## config.mk

```make
export PLATFORM = ihp-sg13g2
export DESIGN_NAME = out_pack
export DESIGN_NICKNAME = d
export VERILOG_FILES = /design/src/rtl/out_pack.sv
export SDC_FILE = /design/constraint.sdc
export NUM_CORES = 1
export LEC_CHECK = 0
export BUFFER_PORTS_ARGS = -buffer_cell sg13g2_buf_4
export CORE_UTILIZATION = 30
export CTS_CLUSTER_DIAMETER = 40
export DETAILED_ROUTE_END_ITERATION = 7
export MAX_ROUTING_LAYER = Metal4
export SKIP_LAST_GASP = 1
export SLEW_MARGIN = 20
export SYNTH_ARGS = -nofsm -noshare
export SYNTH_HDL_FRONTEND = slang
export SYNTH_SLANG_ARGS = --single-unit
```

## constraint.sdc

```tcl
create_clock -name clk -period 0.9 [get_ports clk]
set_input_delay 0.045 -clock clk [delete_from_list [all_inputs] [get_ports clk]]
set_output_delay 0.045 -clock clk [all_outputs]
set_load 0.02 [all_outputs]
```

## src/rtl/out_pack.sv

```systemverilog
// Packs PACK_N consecutive DATA_W-bit samples LSB-first into one registered output word.
// Optional even parity on o_data is enabled by defining OUT_PACK_PARITY_EN.
module out_pack #(
  parameter int unsigned DATA_W = 5,
  parameter int unsigned PACK_N = 4,
  parameter int unsigned CNT_W  = $clog2(PACK_N) + 1
) (
  input  logic                     clk,
  input  logic                     rst_b,
  input  logic                     i_vld,
  input  logic [DATA_W-1:0]        i_data,
  output logic                     o_rdy,
  input  logic                     i_flush,
  output logic                     o_vld,
  output logic [DATA_W*PACK_N-1:0] o_data,
  output logic [CNT_W-1:0]         o_cnt,
  output logic                     o_par,
  input  logic                     i_rdy
);

  localparam int unsigned WordW = DATA_W * PACK_N;

  localparam logic StFill = 1'b0;
  localparam logic StFull = 1'b1;

  logic             state_q;
  logic [CNT_W-1:0] fill_q;
  logic [WordW-1:0] asm_q;
  logic [WordW-1:0] data_q;
  logic [CNT_W-1:0] cnt_q;

  logic             accept;
  logic             flush_act;
  logic             complete;
  logic [WordW-1:0] asm_w;
  logic [CNT_W-1:0] cnt_w;

  assign o_vld  = (state_q == StFull);
  assign o_rdy  = rst_b & (~o_vld | i_rdy);
  assign o_data = data_q;
  assign o_cnt  = cnt_q;

  assign accept    = i_vld & o_rdy;
  assign flush_act = i_flush & o_rdy;

  // Assembly word including the sample accepted this cycle, if any.
  always_comb begin
    asm_w = asm_q;
    for (int k = 0; k < PACK_N; k++) begin
      if (accept && (fill_q == CNT_W'(k))) begin
        asm_w[k*DATA_W +: DATA_W] = i_data;
      end
    end
    cnt_w    = fill_q + CNT_W'(accept);
    complete = (accept && (fill_q == CNT_W'(PACK_N - 1))) ||
               (flush_act && (cnt_w != '0));
  end

  always_ff @(posedge clk) begin
    if (!rst_b) begin
      state_q <= StFill;
      fill_q  <= '0;
      asm_q   <= '0;
      data_q  <= '0;
      cnt_q   <= '0;
    end else if (complete) begin
      state_q <= StFull;
      data_q  <= asm_w;
      cnt_q   <= cnt_w;
      asm_q   <= '0;
      fill_q  <= '0;
    end else begin
      // While stalled in FULL no sample is accepted, so the assembly state is unchanged.
      asm_q  <= asm_w;
      fill_q <= cnt_w;
      if (i_rdy) begin
        state_q <= StFill;
      end
    end
  end

`ifdef OUT_PACK_PARITY_EN
  logic par_q;

  always_ff @(posedge clk) begin
    if (!rst_b) begin
      par_q <= 1'b0;
    end else if (complete) begin
      par_q <= ^asm_w;
    end
  end

  assign o_par = par_q;
`else
  assign o_par = 1'b0;
`endif

endmodule

```

==> results of run 1 <==
worst paths after layout:
path / depth (start not counted) / from / to
worst min register to register: 2 / o_cnt[0] / o_cnt[0]
worst max register to register: 5 / fill_q[1] / asm_q[12]
worst min-delay path: 3 / i_flush / fill_q[2]
worst max-delay path: 5 / fill_q[1] / asm_q[12]
timing repair:
action                                  CTS  global route
gates resized for setup                   6             9
endpoints found under the setup margin   47            47
setup buffers                             2             4
pin swaps                                 5             3
metrics by stage:
stage / setup TNS, ns / instance area (um2)
floorplan: -2.45 / 4330
global placement: -5.02 / 4930
detailed placement: -5.94 / 4930
CTS: -5.78 / 5160
global route: -8.50 / 5230
finish: -5.36 / 5230
area by class of cell:
class	instances	area (um2)
fill	774	7300
sequential	47	2310
multi-input combinational	135	1450
timing repair buffer	69	924
tie	48	348
clock buffer	15	174
inverter	3	16.3
clock inverter	1	5.44
critical path: cells and delay by family (launching register included):
kind                   cells  cell delay (ns)
buffers and inverters      1             0.14
multiplexers               1             0.15
flip-flops                 1             0.21
AND/OR/NAND/NOR            3             0.44
routing by layer:
metal	track usage (%)	routed length, um	vias up
Metal1	-	-	880
Metal2	11.3	3920	662
Metal3	6.87	2950	10
Metal4	0	52	0
Metal5	-	0	-
Yosys cell counts:
cell | count | share of area, %
a21oi_1 | 3 | 0.69
and2_1 | 3 | 0.69
and3_1 | 2 | 0.64
buf_1 | 7 | 1.3
buf_2 | 3 | 0.69
buf_4 | 3 | 1.1
buf_8 | 2 | 1.2
dfrbpq_1 | 47 | 58
inv_1 | 3 | 0.41
mux2_1 | 21 | 9.7
nand2_1 | 3 | 0.55
nand2_2 | 2 | 0.55
nand2b_1 | 2 | 0.46
nand3_1 | 2 | 0.46
nand4_1 | 4 | 1.1
nor2_1 | 42 | 7.7
nor2_2 | 2 | 0.55
nor2b_1 | 4 | 0.92
nor2b_2 | 18 | 5.8
o21ai_1 | 24 | 5.5
or4_1 | 1 | 0.37
tiehi | 1 | 0.18
tielo | 1 | 0.18
xor2_1 | 2 | 0.74
kinds of logic (layout without fill, tap and decap cells):
kind of cell,count (synthesis),in the layout,share of synthesized area [%]
AOI/OAI and AO/OA,27,27,6.22
xor gates and xnor gates,2,2,0.737
buffers and inverters,18,88,4.70
DFF,47,47,58.5
muxes,21,21,9.67
other,2,48,0.368
and+or+nand+nor,85,85,19.9
report_power, final:
part	switching (uW)	internal [uW]
logic	207	206
clock network	473	446
registers	27.8	2920
state kept, by name, indices dropped and copies added (netlist names):
signal and cells:
o_data 20, asm_q 20, fill_q 3, o_cnt 3
o_vld 1
==> flow_metrics.env, run 1 <==
export IMPL_cp_end_kind="register"
export IMPL_dr_pass1_iters=4
export IMPL_finClkSkew_ns=0.00422
export IMPL_worstPathMaxFanout=5
export IMPL_layout_commonest_cell="buf_4"
export IMPL_clock_latency_ns=0.23
export IMPL_cts_buffer_depth=2
export IMPL_p_per_area_nw_per_um2=818
export IMPL_setup_viol=46
export IMPL_grt_pass1_wl_um=11000
export IMPL_seq_area_frac_synth_pct=58.5
export IMPL_clock_fmax_mhz=950
export IMPL_drv_cap=0
export IMPL_hold_slack_ns=0.0563
export IMPL_status="complete, but fails checks"
export IMPL_crit_type="reg -> reg"
export IMPL_dieArea_um2=22400
export IMPL_power_leakage_uw=0.485
export IMPL_crit_chain="nor2b_1 > nand4_1 > buf_8 > mux2_1 > nor2b_2"
export IMPL_grtUsageTotal_pct=6.14
export IMPL_die_h_um=150
export IMPL_drc=0
export IMPL_max_slew_margin_rel_pct=92.5
export IMPL_ys_warnings_count=1
export IMPL_final_cell_mix="buf_4, tiehi, dfrbpq_1, nor2_1, o21ai_1"
export IMPL_clock_sinks=47
export IMPL_clkTransAtPathRegs_ns=0.05
export IMPL_grt_overflow_total=0
export IMPL_grt_setup_unrepaired="yes"
export IMPL_worst_slack_ns=-0.153
export IMPL_drt_iter0_drc=67
export IMPL_post_synth_cell_area_avg_um2=19.5
export IMPL_nWellTaps=0
export IMPL_dr_total_vias=1552
export IMPL_crit_path_max_incr_delay_ns=0.21
export IMPL_cts_hold_buf=0
export IMPL_dieWidth_um=150
export IMPL_area_growth_pct=32.7
export IMPL_numCtsBuffers=9
export IMPL_finalPower_uw=4280
export IMPL_slew_viol_final=0
export IMPL_dp_cells=296
export IMPL_required_ns=1.01
export IMPL_reg2reg_slack_ns=-0.15
export IMPL_antennaDiodeCount=0
export IMPL_fin_nets=323
export IMPL_initial_utilization_pct=31.5
export IMPL_ios=36
export IMPL_ys_seq_elements=47
export IMPL_wl_per_cell_um=21.7
export IMPL_rows=29
export IMPL_violations="negative setup slack"
export IMPL_vdd_ir_drop_worst_mv=3.89
export IMPL_post_place_ws_ns=-0.171
export IMPL_ant_nets=0
export IMPL_htree_levels=3
export IMPL_hp_class="in -> reg"
export IMPL_root_buffer="buf_4"
export IMPL_layout_drive_gt1_share_pct=28.3
export IMPL_worst_pin_slew_ns=0.189
export IMPL_min_period_ns=1.05
export IMPL_synthCells=202
export IMPL_portBuffers=34
export IMPL_final_cells=318
export IMPL_finalWeightedCongestion=0.582
export IMPL_cts_tree="built"
export IMPL_grt_antenna_before_repair=0
export IMPL_final_util_pct=41.7
export IMPL_synth_distinct_cells=24
export IMPL_grt_pass1_vias=1692
export IMPL_fin_crit_sh_pct=117
export IMPL_start_kind="register"
export IMPL_hold_viol_final=0
export IMPL_arrival_ns=1.16
export IMPL_cpMaxStageDelayCell="dfrbpq_2"
export IMPL_synth_area_um2=3940
export IMPL_grt_max_degree=9
export IMPL_coreArea_um2=12500
export IMPL_viasPerCell=4.88
export IMPL_wirelength_um=6920
export IMPL_place_hpwl_um=5380
export IMPL_drv_fanout=0
(Power assumes the default switching activity.)
==> run 2, diff against run 1 <==
--- a/config.mk
+++ b/config.mk
@@ -10,6 +10,7 @@
 export CTS_CLUSTER_DIAMETER = 40
 export DETAILED_ROUTE_END_ITERATION = 7
 export MAX_ROUTING_LAYER = Metal4
+export REMOVE_ABC_BUFFERS = 1
 export SKIP_LAST_GASP = 1
 export SLEW_MARGIN = 20
 export SYNTH_ARGS = -nofsm -noshare
==> run 2 against run 1 <==
  * The run still ends with negative setup slack unresolved
  * Critical path depth is 4 higher
  * Sequential share of layout area is 2.1 points lower
  * Register-to-register slack worse by 0.07 ns
  * Core utilization is 2.1 points higher
  * Critical endpoint is now asm_q[9]
==> flow_metrics.env, run 2 (same netlist as run 1, synthesis figures left out) <==
export IMPL_initial_utilization_pct=31.5
export IMPL_cts_buffer_depth=2
export IMPL_drv_fanout=0
export IMPL_setup_tns_ns=-8.88
export IMPL_crit_type="reg -> reg"
export IMPL_coreArea_um2=12500
export IMPL_p_per_area_nw_per_um2=773
export IMPL_worst_slack_ns=-0.220
export IMPL_required_ns=1.02
export IMPL_clock_sinks=47
export IMPL_grt_max_degree=9
export IMPL_antennaDiodeCount=0
export IMPL_dieArea_um2=22400
export IMPL_grt_antenna_before_repair=0
export IMPL_worst_pin_slew_ns=0.199
export IMPL_min_period_ns=1.12
export IMPL_arrival_ns=1.24
export IMPL_clock_fmax_mhz=893
export IMPL_setup_viol=47
export IMPL_final_cells=336
export IMPL_finalWeightedCongestion=0.571
export IMPL_vdd_ir_drop_worst_mv=12.8
export IMPL_layout_drive_gt1_share_pct=32.4
export IMPL_status="complete, but fails checks"
export IMPL_hp_class="in -> reg"
export IMPL_finalPower_uw=4240
export IMPL_ant_nets=0
export IMPL_portBuffers=34
export IMPL_dr_total_vias=1687
export IMPL_worstPathMaxFanout=8
export IMPL_fin_nets=347
export IMPL_power_leakage_uw=0.477
export IMPL_dr_pass1_iters=4
export IMPL_htree_levels=3
export IMPL_fin_crit_sh_pct=124
export IMPL_clkTransAtPathRegs_ns=0.05
export IMPL_max_slew_margin_rel_pct=92.1
export IMPL_cp_end_kind="register"
export IMPL_drv_cap=0
export IMPL_rows=29
export IMPL_root_buffer="buf_4"
export IMPL_grt_pass1_vias=1750
export IMPL_grt_pass1_wl_um=11100
export IMPL_grt_setup_unrepaired="yes"
export IMPL_viasPerCell=5.02
export IMPL_dp_cells=304
export IMPL_final_cell_mix="buf_4, tiehi, dfrbpq_1, buf_1, nor2_1"
export IMPL_grt_overflow_total=0
export IMPL_ios=36
export IMPL_grtUsageTotal_pct=6.30
export IMPL_wirelength_um=7370
export IMPL_violations="negative setup slack"
export IMPL_die_h_um=150
export IMPL_area_growth_pct=39.4
export IMPL_hold_viol_final=0
export IMPL_drc=0
export IMPL_layout_commonest_cell="buf_4"
export IMPL_wl_per_cell_um=21.9
export IMPL_final_util_pct=43.8
export IMPL_hold_slack_ns=0.0637
export IMPL_nWellTaps=0
export IMPL_finClkSkew_ns=0.00692
export IMPL_numCtsBuffers=9
export IMPL_drt_iter0_drc=85
export IMPL_dieWidth_um=150
export IMPL_cts_tree="built"
export IMPL_clock_latency_ns=0.24
export IMPL_fillers=738
export IMPL_start_kind="register"
export IMPL_slew_viol_final=0
export IMPL_place_hpwl_um=5260
run 2: through the flow:
| stage | area, um2 | worst slack, ns |
|---|---|---|
| floorplan | 4100 | -0.407 |
| global placement | 4970 | -0.240 |
| detailed placement | 4970 | -0.270 |
| CTS | 5390 | -0.216 |
| global route | 5490 | -0.291 |
| finish | 5490 | -0.220 |
run 2: per-layer routing:
metal	up-vias	GRT usage, %	part of all wire, %	wire, um
Metal1	923	-	-	-
Metal2	730	11.6	54	4000
Metal3	34	7.02	43	3190
Metal4	0	0.123	2.5	187
Metal5	-	-	0	0
run 2: cell type report:
cell class	instances	area (um2)	share of cell area [%]
clock buffer	9	131	2.38
clock inverter	1	5.44	0.0991
inverter	3	16.3	0.297
multi-input combinational	135	1490	27.2
sequential	47	2310	42.0
tie	48	348	6.35
timing repair buffer	93	1190	21.7
run 2: timing repair:
| item | in CTS | in global routing |
|---|---|---|
| setup buffers | 24 | 5 |
| pin swaps | 21 | 19 |
| endpoints found under the setup margin | 47 | 48 |
| endpoints found under the hold margin | 0 | 0 |
| resized for setup | 21 | 22 |
| hold buffers | 0 | 0 |
run 2: power breakdown:
| part | switching [uW] | internal (uW) | total [uW] |
|---|---|---|---|
| Clock | 460 | 371 | 831 |
| Sequential | 25.2 | 2920 | 2940 |
| Combinational | 223 | 246 | 468 |
| Total | 708 | 3530 | 4240 |
run 2: path summary, 6_finish.rpt:
| kind | start | to | slack, ns | cells after the start |
|---|---|---|---|---|
| max | fill_q[1] | asm_q[9] | -0.22 | 9 |
| min | i_flush | fill_q[2] | 0.06 | 3 |
| max reg2reg | fill_q[1] | asm_q[9] | -0.22 | 9 |
| min reg2reg | o_cnt[2] | o_cnt[2] | 0.31 | 2 |
run 2: worst max-delay path, stage by stage, from the launching register on:
cell and delay, ns:
dfrbpq_2 0.20, buf_8 0.08, or4_1 0.18, and3_1 0.09, buf_1 0.07, nand2_2 0.07, nand2_2 0.09, buf_8 0.10
buf_16 0.08, nor2b_2 0.04
